## src/rtl/regwrite_seq_pkg.sv

```systemverilog
// rtl/regwrite_seq_pkg.sv - shared encodings for the register write-back sequencer
//
// Purpose: FSM state encoding, default memory timeout and write-source
// select values shared by regwrite_seq and its access timer.
package regwrite_seq_pkg;

  typedef enum logic [1:0] {
    ST_IDLE   = 2'd0,
    ST_MEM_RD = 2'd1,
    ST_MEM_WR = 2'd2,
    ST_WB     = 2'd3
  } state_t;

  localparam int TIMEOUT_DEFAULT = 255;

  localparam logic SEL_ALU = 1'b0;
  localparam logic SEL_MEM = 1'b1;

endpackage

```

## src/rtl/regwrite_seq_access_timer.sv

```systemverilog
// rtl/regwrite_seq_access_timer.sv - 8-bit watchdog counter for outstanding memory accesses
//
// Purpose: counts cycles spent waiting on the data memory and flags when the
// current cycle is the last one allowed.
// Ports:
//   clk, reset : clock, asynchronous active-high reset
//   clear      : zero the counter (held while no access is outstanding)
//   enable     : count this cycle
//   expired    : the edge ending this cycle is the TIMEOUT-th edge in the access
module access_timer
  import regwrite_seq_pkg::*;
#(
  parameter int TIMEOUT = TIMEOUT_DEFAULT
) (
  input  logic clk,
  input  logic reset,
  input  logic clear,
  input  logic enable,
  output logic expired
);

  logic [7:0] count;

  always_ff @(posedge clk or posedge reset) begin
    if (reset) begin
      count <= '0;
    end else if (clear) begin
      count <= '0;
    end else if (enable && (count != 8'hFF)) begin
      count <= count + 8'd1;
    end
  end

  // count holds the number of edges already spent in the access, so the
  // abort edge is the one seen while count == TIMEOUT-1.
  assign expired = enable && (count >= 8'(TIMEOUT - 1));

endmodule

```

## src/rtl/regwrite_seq.sv

```systemverilog
// rtl/regwrite_seq.sv - register write-back sequencer with data-memory handshake
//
// Purpose: chooses ALU or memory data for the register file write, runs the
// read/write request handshake with the multi-cycle data memory and stalls
// the CPU while an access is outstanding.
// Ports:
//   clk, reset        : clock, asynchronous active-high reset
//   instr_valid       : decoded instruction valid
//   is_load, is_store : memory load / store instruction
//   write_req         : ALU result register write requested
//   dest_addr         : destination register
//   mem_busywait      : data memory busy
//   mem_read/mem_write: data memory requests
//   writesel          : 1 = memory data, 0 = ALU result
//   reg_writeenable   : register file write enable
//   reg_writeaddr     : register file write address
//   cpu_stall         : freeze PC / fetch
//   mem_err           : sticky memory timeout flag
module regwrite_seq
  import regwrite_seq_pkg::*;
#(
  parameter int TIMEOUT = TIMEOUT_DEFAULT,
  parameter int ADDR_W  = 3
) (
  input  logic              clk,
  input  logic              reset,
  input  logic              instr_valid,
  input  logic              is_load,
  input  logic              is_store,
  input  logic              write_req,
  input  logic [ADDR_W-1:0] dest_addr,
  input  logic              mem_busywait,
  output logic              mem_read,
  output logic              mem_write,
  output logic              writesel,
  output logic              reg_writeenable,
  output logic [ADDR_W-1:0] reg_writeaddr,
  output logic              cpu_stall,
  output logic              mem_err
);

  state_t            state;
  logic [ADDR_W-1:0] dest_q;
  logic              in_access;
  logic              expired;

  assign in_access = (state == ST_MEM_RD) || (state == ST_MEM_WR);

  access_timer #(.TIMEOUT(TIMEOUT)) u_timer (
    .clk     (clk),
    .reset   (reset),
    .clear   (!in_access),
    .enable  (in_access),
    .expired (expired)
  );

  always_ff @(posedge clk or posedge reset) begin
    if (reset) begin
      state   <= ST_IDLE;
      dest_q  <= '0;
      mem_err <= 1'b0;
    end else begin
      case (state)
        ST_IDLE: begin
          // A load wins over a simultaneous store flag.
          if (instr_valid && is_load) begin
            dest_q <= dest_addr;
            state  <= ST_MEM_RD;
          end else if (instr_valid && is_store) begin
            state <= ST_MEM_WR;
          end
        end
        ST_MEM_RD: begin
          // Completion takes priority over a timeout on the same edge.
          if (!mem_busywait) begin
            state <= ST_WB;
          end else if (expired) begin
            state   <= ST_IDLE;
            mem_err <= 1'b1;
          end
        end
        ST_MEM_WR: begin
          if (!mem_busywait) begin
            state <= ST_IDLE;
          end else if (expired) begin
            state   <= ST_IDLE;
            mem_err <= 1'b1;
          end
        end
        ST_WB: begin
          state <= ST_IDLE;
        end
        default: begin
          state <= ST_IDLE;
        end
      endcase
    end
  end

  // Output decode; everything is forced low while reset is held so the
  // combinational IDLE paths cannot leak a write during reset.
  always_comb begin
    mem_read        = 1'b0;
    mem_write       = 1'b0;
    writesel        = SEL_ALU;
    reg_writeenable = 1'b0;
    reg_writeaddr   = '0;
    cpu_stall       = 1'b0;
    if (!reset) begin
      case (state)
        ST_IDLE: begin
          if (instr_valid && (is_load || is_store)) begin
            cpu_stall = 1'b1;
          end else if (instr_valid && write_req) begin
            reg_writeenable = 1'b1;
            reg_writeaddr   = dest_addr;
          end
        end
        ST_MEM_RD: begin
          mem_read  = 1'b1;
          cpu_stall = 1'b1;
        end
        ST_MEM_WR: begin
          mem_write = 1'b1;
          cpu_stall = 1'b1;
        end
        ST_WB: begin
          writesel        = SEL_MEM;
          reg_writeenable = 1'b1;
          reg_writeaddr   = dest_q;
          cpu_stall       = 1'b1;
        end
        default: begin
          cpu_stall = 1'b0;
        end
      endcase
    end
  end

endmodule

```

## config.mk

```make
export PLATFORM = ihp-sg13g2
export DESIGN_NAME = regwrite_seq
export DESIGN_NICKNAME = d
export VERILOG_FILES = /design/src/rtl/regwrite_seq_pkg.sv /design/src/rtl/regwrite_seq_access_timer.sv /design/src/rtl/regwrite_seq.sv
export SDC_FILE = /design/constraint.sdc
export NUM_CORES = 1
export LEC_CHECK = 0
export BUFFER_PORTS_ARGS = -buffer_cell sg13g2_buf_4
export CORE_AREA = 18 18 81 84
export DETAILED_ROUTE_END_ITERATION = 10
export DIE_AREA = 0 0 99 102
export GPL_TIMING_DRIVEN = 0
export SYNTH_ARGS = -nofsm -noshare
export SYNTH_HDL_FRONTEND = slang
export SYNTH_SLANG_ARGS = --single-unit
export TNS_END_PERCENT = 10
```

## constraint.sdc

```tcl
create_clock -name clk -period 0.8 [get_ports clk]
set_input_delay 0.16 -clock clk [delete_from_list [all_inputs] [get_ports clk]]
set_output_delay 0.16 -clock clk [all_outputs]
set_load 0.01 [all_outputs]
```

* After elaboration in Yosys (flattened, before gate mapping) *
Cells that the tools add are included.

storage, ports and cells
  flip-flop bits (word level) = 14
  bits of input ports = 10
  output and inout bits = 9

operators by class
  add/sub/neg operators = 1
  $lt $le $gt $ge = 1
  equal/unequal tests = 6
  multiplexer cells = 25
  reduce and logical (&&, ||, !) cells = 13

operator list
  operator             count
  $mux 8               2
  $mux 1               11
  $mux 2               5
  $mux 3               3
  $add 8x1->8 const B  1
  $ge 8x8->1 const B   1
  $ne 8x8->1 const B   1
  $pmux 2 s4           1
  $logic_and 1x1->1    6
  $pmux 3 s2           1
  $eq 2x2->1 const B   2
  $pmux 1 s2           2
  $ne 3x3->1 const B   1
  $reduce_and 3->1     1
  $reduce_or 3->1      1
  $eq 2x1->1 const B   1
  $logic_not 2->1      1
  $logic_or 1x1->1     2
  $ne 2x1->1 const B   1
  $reduce_and 2->1     1
  $reduce_or 2->1      1

* Depth between registers and ports, before layout *
Gate-level depths: netlist of run 1.

  depth after elaboration = 6
  mapped depth = 4
  mapped depth without buffers = 3

* By module *
A second synthesis of run 1 with hierarchy kept.

unflattened totals
  cell total of the unflattened synthesis = 89
  area total of the unflattened synthesis = 1431.6 sq um

modules (own cells, without submodules)
  module        instances  cells each  area each (sq um)
  access_timer  1          45          767.5
  regwrite_seq  1          44          664.1

* Least setup slack after synthesis of run 1 *
Ideal clock, no wire load.

  kind = register to output
  start point = register state[0]
  end point = output port reg_writeaddr[0]
  data arrival time = 0.701 ns
  required time = 0.640 ns
  setup slack = -0.061 ns
  stages on the path, launching flop included = 5
  cell sequence = dfrbpq_1 buf_16 nor2_2 nand4_1 o21ai_1

between the ends
  word-level cells in the longest chain between the ends = 3

RTL lines
  element                                        line                 RTL
  from (decl)                                    regwrite_seq.sv:42   state_t state;
  from (signal assigned)                         regwrite_seq.sv:59   state <= ST_IDLE;
  from (signal assigned)                         regwrite_seq.sv:68   state <= ST_MEM_RD;
  from (signal assigned)                         regwrite_seq.sv:70   state <= ST_MEM_WR;
  $eq 2x2->1 or $logic_not 2->1 (tied branches)  regwrite_seq.sv:110  case (state)
  $pmux 3 s2 (*)                                 regwrite_seq.sv:110
  $mux 3 (*)                                     regwrite_seq.sv:109  if (!reset) begin
  to (decl)                                      regwrite_seq.sv:37   output logic [ADDR_W-1:0] reg_writeaddr,

Mark *: on every way between the ends. The rest lies on a longest branch, timed or not.

* Worst setup path in the final report of run 1 *
Same ends and word-level chain as after synthesis.

==> flow_summary_export.csv, run 1 <==
group,metric,value,unit
synth,synth_warnings,1,
finish,nets,136,
floorplan,rows,17,
synth,synth_area,0.00144,sq mm
synth,synth_fp_nets,99,
power,peakVddDrop,11200,uV
timing,fmax,866,MHz
global_route,grt_usage,4.24,%
timing,finalSetupTns,-3.99,ns
detailed_routing,metal2_length,1.21,mm
power,p_leak,144,nW
critical_path,cp.arrival,1.00,ns
place,place_inst,113,
synth,syn_area_per_cell,16.2,sq um
global_route,grt_pass1_vias,799,
place,postPlaceCellArea,0.00175,sq mm
floorplan,die_area,0.0101,sq mm
clock_tree,htree_levels,1,
timing,timing.final.setup_violations,19,
detailed_routing,post_drt_wl_per_cell,21.2,microns
clock_tree,cts_tree,"built",
power,power.density,1270,mW/mm^2
timing,clock_skew,0.00517,ns
power,seqPwrFrac,51.9,%
clock_tree,clock-sinks,14,
power,power_frac_comb,38.8,%
floorplan,start_util,36.0,%
global_route,antenna_found_initial,0,
detailed_routing,dr_wl_metal4,118,microns
critical_path,max_stage_delay,0.22,ns
detailed_routing,vias,755,
timing,finalHoldViolations,0,
timing,period_share,144,%
detailed_routing,first_pass_iters,4,
detailed_routing,detail-route-antenna-nets,0,
power,pwr-share-clk,9.3,%
job,drv_cap,0,
synth,postSynthCellCount,89,
detailed_routing,viasPerCell,6.04,
global_route,grt_pass1_wl,4.75,mm
clock_tree,clock_path_buffers,2,
floorplan,core,0.00401,sq mm
finish,final_cell_area,0.00193,sq mm
critical_path,crit_slowest_cell,"dfrbpq_2",
critical_path,crit_buf_inv,4,
status,status,"complete, but fails checks",
floorplan,dieWidth,99,microns
critical_path,end_kind,"primary output",
floorplan,pin_count,19,
timing,worst_slack,-0.355,ns
finish,antenna_cells,0,
detailed_routing,metal3WireLength,1.33,mm
status,violations,"setup timing",
synth,ys.flop_type,"dfrbpq_1",
clock_tree,insertion_delay,0.18,ns
synth,ys_seq_area_share,47.5,%
finish,fin_cells,125,
clock_tree,cts_made_buffers,3,
critical_path,crit_top_cell,"buf_16",
critical_path,path_cells,"buf_16, buf_16, nor2_2, nand4_1, buf_2, o21ai_1, buf_4",
place,dp_hpwl,2.03,mm
timing,slew_viol_final,0,
critical_path,path_class,"register to primary output",
timing,drv_fanout,0,
detailed_routing,first_iter_violations,19,
place,globalplace.congestion,0.545,
critical_path,cp-start-kind,"register",
critical_path,worstPathMaxFanout,4,
timing,grt_setup_unrepaired,"true",
finish,drive_above_1_share,30.4,%
timing,worstMarginPinSlew,0.214,ns
timing,period_minus_slack,1.16,ns
power,p_int,1.85,mW
synth,ys_types,23,
power,power,2.45,mW
floorplan,n_tap_cell,0,
power,switching_power,604,uW
critical_path,cp.required,0.64,ns
global_route,grt_overflow,0,
min_path,hp-class,"input port to register",
finish,syn_to_final_growth,33.5,%
detailed_routing,wirelength,2.65,mm
critical_path,cpLargestDelayFamily,"buffers and inverters",
clock_tree,clk_pin_slew,0.08,ns
place,portBuffers,18,
finish,fill_cells,237,
detailed_routing,drcViolationCount,0,
finish,utilization,48.1,%
floorplan,die_height,102,microns
clock_tree,cts-root-buf,"buf_2",
global_route,grt_max_degree,9,
synth,ys_seq_elements,14,
power,swShare,24.6,%
timing,slew_headroom,91.5,%
stage by stage:
stage | hold WS [ns] | worst slack (ns)
floorplan | 0.268 | -0.0271
global placement | 0.274 | -0.326
detailed placement | 0.289 | -0.385
CTS | 0.163 | -0.382
global route | 0.152 | -0.469
finish | 0.167 | -0.355
final cells by class:
cell class	count	area, sq um	share of cell area, %
Sequential cell	14	693	35.9
Multi-Input combinational cell	62	639	33.1
Timing Repair Buffer	32	430	22.3
Buffer	3	78.0	4.05
Inverter	10	54.4	2.82
Clock buffer	4	34.5	1.79
synth_stat cells, types with 3 or more instances:
cell type,n,area share [%]
nand2_1,4,2.0
and4_1,3,3.0
nor2_1,6,3.0
o21ai_1,7,4.4
dfrbpq_1,14,47
nand3_1,5,3.1
inv_1,10,3.8
nand4_1,6,4.5
nor2b_1,3,1.9
nor3_1,7,4.4
mux2_1,3,3.8
a21oi_1,7,4.4
metal layers:
metal	vias to the layer above	GRT usage [%]	part of all wire, %
Metal1	398	-	-
Metal2	327	9.87	46
Metal5	-	0	0
Metal3	30	7.17	50
Metal4	0	0.188	4.5
worst register-to-register path, stage delays in order (launching register included):
cell,delay (ns)
dfrbpq_2,0.22
buf_16,0.08
buf_16,0.07
nor2_2,0.05
buf_1,0.07
buf_1,0.06
buf_2,0.07
nand3_1,0.19
mux2_1,0.18
cell families after synthesis:
kind of cell,count (synthesis),share of synthesized area (%)
AOI/OAI and AO/OA,16,10.7
xor gates and xnor gates,1,1.01
buffers and inverters,13,9.17
DFF,14,47.5
muxes,3,3.77
and+or+nand+nor,42,27.9
registers in the layout (all words and copies together), names as in the netlist:
register	cells
mem_err	1
dest_q	3
u_timer.count	8
state	2
layout by cell type, fill, tap and decap left out, types with 3 or more instances in the layout:
cell      count
nand4_1       6
nand2_1       3
dfrbpq_2      4
inv_1        10
and4_1        3
nand3_1       5
o21ai_1       7
mux2_1        3
nor2b_1       3
nor2_1        5
buf_2         7
a21oi_1       6
buf_1         9
nor3_1        7
buf_4        19
dfrbpq_1     10
repair_timing:
action,CTS,global route
gates resized for setup,13,4
endpoints found under the setup margin,22,22
hold buffers,0,0
setup buffers,7,1
pin swaps,9,4
power groups by stage:
stage / Combinational (mW) / Clock, mW / Sequential [mW]
final: 0.953 / 0.228 / 1.27
after global routing: 1.05 / 0.265 / 1.29
after detailed placement: 0.742 / 0 / 1.29
after global placement: 0.686 / 0 / 1.29
after CTS: 0.906 / 0.238 / 1.27
after floorplan: 0.498 / 0 / 1.27
path summary, 6_finish.rpt:
check / endpoint / slack [ns] / depth (start not counted) / startpoint
min in group asynchronous: state[0]$_DFFE_PP0P_ / 0.42 / 3 / reset
max reg2reg: dest_q[2]$_DFFE_PP0P_ / -0.28 / 8 / state[0]$_DFFE_PP0P_
min: dest_q[2]$_DFFE_PP0P_ / 0.17 / 2 / dest_addr[2]
max in group asynchronous: mem_err$_DFFE_PP0P_ / 0.18 / 4 / reset
max: reg_writeaddr[0] / -0.36 / 7 / state[0]$_DFFE_PP0P_
min reg2reg: mem_err$_DFFE_PP0P_ / 0.30 / 2 / mem_err$_DFFE_PP0P_
Power figures use the tool's default switching activity.
==> inputs of run 2 (changes only) <==
Settings changed: RECOVER_POWER set to 25.
==> run 2 against run 1 <==
Effect of this change:
- the flow still finishes with violations (setup timing)
- combinational power about the same
- sequential power about the same
- sequential cell count unchanged
- design area down 0.38%
- non-clock buffer count unchanged
- global-route usage unchanged
- highest routed layer unchanged
==> flow_summary_export.csv, run 2 (synthesis results as in run 1) <==
group,metric,value,unit
timing,grt_setup_unrepaired,"true",
detailed_routing,dr_wl_metal4,114,microns
timing,worst_slack,-0.355,ns
detailed_routing,metal2_length,1.21,mm
finish,largest_reg_flops,8,
finish,mostFrequentLayoutCells,"buf_4 (18), inv_1 (10), buf_1 (10), dfrbpq_1 (10)",
critical_path,path_cells,"buf_16, buf_16, nor2_2, buf_1, buf_1, buf_2, and2_1, nor2_2, buf_4",
floorplan,rows,17,
global_route,antenna_found_initial,0,
finish,top_register,"u_timer.count",
finish,fill_cells,236,
timing,fmax,866,MHz
clock_tree,htree_levels,1,
critical_path,path_class,"register to primary output",
global_route,grt_pass1_wl,4.75,mm
detailed_routing,wirelength,2.65,mm
clock_tree,cts_tree,"built",
power,p_leak,145,nW
timing,clock_skew,0.00517,ns
clock_tree,clock_path_buffers,2,
critical_path,max_stage_delay,0.22,ns
floorplan,start_util,36.0,%
place,portBuffers,18,
timing,drv_fanout,0,
place,postPlaceCellArea,0.00175,sq mm
clock_tree,cts-root-buf,"buf_2",
status,violations,"setup timing",
global_route,grt_overflow,0,
finish,layout_commonest_cell,"buf_4",
job,drv_cap,0,
floorplan,die_height,102,microns
floorplan,dieWidth,99,microns
power,switching_power,604,uW
place,place_inst,113,
finish,fin_cells,125,
detailed_routing,detail-route-antenna-nets,0,
critical_path,cp.required,0.64,ns
timing,finalHoldViolations,0,
detailed_routing,vias,757,
finish,drive_above_1_share,29.6,%
finish,syn_to_final_growth,33.0,%
timing,timing.final.setup_violations,20,
clock_tree,cts_made_buffers,3,
timing,period_minus_slack,1.16,ns
detailed_routing,viasPerCell,6.06,
finish,nets,136,
finish,top_regs,"u_timer.count: 8 flops, dest_q: 3 flops, state: 2 flops",
critical_path,cp.arrival,1.00,ns
power,power.density,1280,mW/mm^2
power,peakVddDrop,7030,uV
critical_path,worstPathMaxFanout,2,
detailed_routing,metal3WireLength,1.33,mm
floorplan,core,0.00401,sq mm
timing,slew_headroom,91.5,%
global_route,grt_pass1_vias,799,
power,pwr-share-clk,9.3,%
finish,seq_area,693,sq um
critical_path,cp-start-kind,"register",
min_path,hp-class,"input port to register",
power,power_frac_comb,38.8,%
place,dp_hpwl,2.03,mm
finish,final_cell_area,0.00192,sq mm
detailed_routing,top_layer_used,"Metal4",
floorplan,pin_count,19,
power,p_int,1.85,mW
place,globalplace.congestion,0.545,
timing,period_share,144,%
timing,worstMarginPinSlew,0.214,ns
critical_path,end_kind,"primary output",
critical_path,regToRegSetupSlack,-0.28,ns
detailed_routing,drcViolationCount,0,
finish,antenna_cells,0,
timing,slew_viol_final,0,
detailed_routing,first_pass_iters,4,
status,status,"complete, but fails checks",
finish,multiInputGateArea,639,sq um
finish,utilization,47.9,%
clock_tree,insertion_delay,0.18,ns
detailed_routing,first_iter_violations,19,
floorplan,die_area,0.0101,sq mm
critical_path,crit_slowest_cell,"dfrbpq_2",
clock_tree,clk_pin_slew,0.08,ns
detailed_routing,post_drt_wl_per_cell,21.2,microns
global_route,grt_usage,4.24,%
clock_tree,clock-sinks,14,
global_route,grt_max_degree,9,
power,swShare,24.6,%
floorplan,n_tap_cell,0,
power,seqPwrFrac,51.9,%
-- run 2: worst paths after layout --
path	startpoint	endpoint	cells after the start
max in group asynchronous	reset	mem_err$_DFFE_PP0P_	4
min reg2reg	mem_err$_DFFE_PP0P_	mem_err$_DFFE_PP0P_	2
max reg2reg	state[0]$_DFFE_PP0P_	dest_q[2]$_DFFE_PP0P_	8
min in group asynchronous	reset	state[0]$_DFFE_PP0P_	3
max	state[0]$_DFFE_PP0P_	cpu_stall	9
min	dest_addr[2]	dest_q[2]$_DFFE_PP0P_	2
-- run 2: area by class of cell --
class	instances	area share (%)
Multi-Input combinational cell	62	33.2
Timing Repair Buffer	32	22.0
Inverter	10	2.83
Buffer	3	4.06
Sequential cell	14	36.1
Clock buffer	4	1.79
-- run 2: power groups by stage --
stage	registers [mW]	logic, mW	clock network, mW
floorplan	1.27	0.498	0
global placement	1.29	0.686	0
detailed placement	1.29	0.742	0
CTS	1.27	0.906	0.238
global route	1.29	1.05	0.265
finish	1.27	0.951	0.228
-- run 2: metrics by stage --
step / TNS (ns) / hold slack (ns) / total power [mW] / setup WS [ns]
floorplan: -0.0789 / 0.268 / 1.77 / -0.0271
global placement: -2.24 / 0.274 / 1.98 / -0.326
detailed placement: -4.00 / 0.289 / 2.03 / -0.385
CTS: -3.98 / 0.163 / 2.42 / -0.382
global route: -5.59 / 0.152 / 2.60 / -0.469
finish: -4.01 / 0.167 / 2.45 / -0.355
-- run 2: metal layers --
layer / up-vias / global-route usage [%]
Metal1: 398 / -
Metal2: 329 / 9.87
Metal3: 30 / 7.17
Metal4: 0 / 0.188
Metal5: - / 0
-- run 2: timing repair --
item	4_1_cts	5_1_grt
endpoints found under the setup margin	22	22
setup buffers	7	1
hold buffers	0	0
pin swaps	9	4
resized for setup	13	4
-- run 2: critical path, delay by kind of cell, from the launching register on --
kind	cells	cell delay [ns]
simple gates	3	0.19
buf+inv	6	0.43
flops	1	0.22
==> inputs of run 3 (changes only) <==
Settings changed: ABC_AREA set to 1.
==> run 3 against run 2 <==
Effect of this change:
- the run still ends with setup timing unresolved
- worst setup slack better by 0.062 ns
- worst hold slack better by 0.0073 ns
- routed wire length rose by 5.3%
- sequential cell count is the same
- global-route usage down 0.28 points
- highest routed layer unchanged
==> flow_summary_export.csv, run 3 <==
group,metric,value,unit
critical_path,end_kind,"register",
power,switching_power,604,uW
power,power_frac_comb,35.5,%
clock_tree,clock-sinks,14,
finish,layout_commonest_cell,"buf_1",
power,pwr-share-clk,9.2,%
synth,postSynthCellCount,85,
power,peakVddDrop,11300,uV
synth,ys.flop_type,"dfrbpq_1",
finish,syn_to_final_growth,42.2,%
power,p_int,1.65,mW
critical_path,regToRegSetupSlack,-0.29,ns
timing,worstMarginPinSlew,0.290,ns
job,drv_cap,0,
synth,synth_commonest_cells,"nand2_1 (16), dfrbpq_1 (14), inv_1 (11), nand3_1 (8), o21ai_1 (8)",
timing,fmax,915,MHz
status,status,"complete, but fails checks",
synth,synth.top_cells.by_area,"dfrbpq_1 (53%), nand2_1 (8.9%), nand3_1 (5.6%), o21ai_1 (5.6%), inv_1 (4.6%)",
timing,drv_fanout,0,
power,p_leak,147,nW
min_path,hp-class,"input port to register",
critical_path,r2r-start,"state[0]$_DFFE_PP0P_",
floorplan,dieWidth,99,microns
global_route,grt_pass1_wl,4.36,mm
detailed_routing,wirelength,2.79,mm
synth,ys_seq_elements,14,
place,dp_hpwl,1.97,mm
floorplan,start_util,32.6,%
clock_tree,htree_levels,1,
finish,nets,145,
floorplan,n_tap_cell,0,
timing,finalHoldViolations,0,
critical_path,cp.arrival,1.15,ns
place,portBuffers,18,
min_path,min_path_cells,2,
clock_tree,insertion_delay,0.18,ns
finish,largest_reg_flops,8,
timing,slew_viol_final,0,
clock_tree,cts_made_buffers,3,
detailed_routing,first_iter_violations,38,
detailed_routing,first_pass_iters,4,
finish,drive_above_1_share,31.6,%
critical_path,cp.required,0.86,ns
status,violations,"setup timing",
detailed_routing,viasPerCell,5.38,
synth,ys_seq_area_share,52.5,%
finish,fill_cells,237,
clock_tree,clock_path_buffers,2,
synth,yosysMostFrequentCell,"nand2_1",
critical_path,cp-start-kind,"register",
timing,period_share,137,%
finish,antenna_cells,0,
timing,grt_setup_unrepaired,"true",
detailed_routing,detail-route-antenna-nets,0,
clock_tree,clk_pin_slew,0.07,ns
synth,synth_area_leader_cell,"dfrbpq_1",
synth,synth_area,0.00131,sq mm
global_route,grt_pass1_vias,704,
synth,syn_area_per_cell,15.4,sq um
synth,synth_fp_nets,95,
finish,mostFrequentLayoutCells,"buf_1 (22), buf_4 (19), nand2_1 (15)",
floorplan,die_height,102,microns
critical_path,r2r-end,"state[1]$_DFFE_PP0P_",
power,swShare,26.7,%
detailed_routing,post_drt_wl_per_cell,21.0,microns
detailed_routing,vias,716,
place,post-place-ws,-0.252,ns
floorplan,rows,17,
finish,fin_cells,133,
synth,ys_types,17,
clock_tree,cts-root-buf,"buf_2",
timing,slew_headroom,88.4,%
timing,clock_skew,0.00232,ns
min_path,hold_path_startpoint,"dest_addr[1]",
global_route,grt_usage,3.96,%
power,seqPwrFrac,55.3,%
clock_tree,cts_tree,"built",
timing,timing.final.setup_violations,22,
critical_path,reg2reg_depth,11,
timing,worst_slack,-0.293,ns
floorplan,core,0.00401,sq mm
timing,period_minus_slack,1.09,ns
detailed_routing,drcViolationCount,0,
place,globalplace.congestion,0.441,
critical_path,path_class,"register to register",
floorplan,pin_count,19,
global_route,antenna_found_initial,0,
critical_path,worstPathMaxFanout,3,
timing,finalSetupTns,-3.33,ns
place,place_inst,105,
global_route,grt_max_degree,9,
power,power.density,1220,mW/mm^2
global_route,grt_overflow,0,
critical_path,crit_start,"state[0]$_DFFE_PP0P_",
finish,utilization,46.3,%
synth,synth_top_area_share,52.5,%
floorplan,die_area,0.0101,sq mm
synth,synth_warnings,1,
min_path,min_to,"dest_q[1]$_DFFE_PP0P_",
finish,top_regs,"u_timer.count: 8 flops, dest_q: 3 flops, state: 2 flops",
finish,top_register,"u_timer.count",
run 3: area by class of cell:
cell class / count / area, sq um / share of cell area (%)
multi-input combinational: 60 / 601 / 32.3
timing repair buffer: 45 / 472 / 25.4
inverter: 11 / 67.1 / 3.61
clock buffer: 3 / 27.2 / 1.46
sequential: 14 / 691 / 37.2
run 3: repair_timing:
item	4_1_cts	5_1_grt
setup buffers	13	13
endpoints found under the setup margin	22	22
hold buffers	0	0
resized for setup	10	6
pin swaps	5	6
run 3: metal layers:
layer / global-route usage, % / wire (microns)
Metal2: 11.7 / 1820
Metal3: 4.91 / 910
Metal4: 0 / 59
Metal5: 0 / 0
run 3: worst max path at each step:
stage | slack, ns | cells past startpoint | endpoint
after floorplan | -0.01 | 4 | u_timer.count[6]$_DFFE_PP0P_
after global placement | -0.20 | 6 | reg_writeaddr[2]
after detailed placement | -0.25 | 7 | reg_writeaddr[2]
after CTS | -0.25 | 6 | reg_writeaddr[2]
final | -0.29 | 11 | state[1]$_DFFE_PP0P_
after global routing | -0.36 | 11 | state[1]$_DFFE_PP0P_
run 3: power groups by stage:
stage	Combinational [mW]	Sequential [mW]	Clock, mW
floorplan	0.330	1.24	0
global placement	0.512	1.25	0
detailed placement	0.523	1.25	0
CTS	0.680	1.23	0.211
global route	0.879	1.26	0.242
finish	0.802	1.25	0.207
run 3: stage by stage:
stage          hold slack, ns  cell area, sq um  total power [mW]
6_report                0.174              1860              2.26
5_1_grt                 0.158              1860              2.38
4_1_cts                 0.174              1750              2.12
3_5_place_dp            0.289              1580              1.77
3_3_place_gp            0.278              1570              1.76
2_1_floorplan           0.275              1310              1.56
run 3: cell families after synthesis:
group                  Yosys count  synth area share [%]
buffers and inverters           11                  4.58
flip-flops                      14                  52.5
XOR/XNOR                         2                  2.22
AO/OA/AOI/OAI                   14                  10.0
AND/OR/NAND/NOR                 41                  26.5
multiplexers                     3                  4.17
run 3: worst max-delay path, stage by stage, from the launching register on:
cell and delay [ns]:
dfrbpq_2 0.22, inv_4 0.03, nand3_1 0.12, buf_1 0.11
buf_1 0.07, buf_1 0.06, buf_1 0.06, buf_1 0.06
buf_1 0.06, buf_1 0.06, nor2b_1 0.07, a21oi_1 0.06
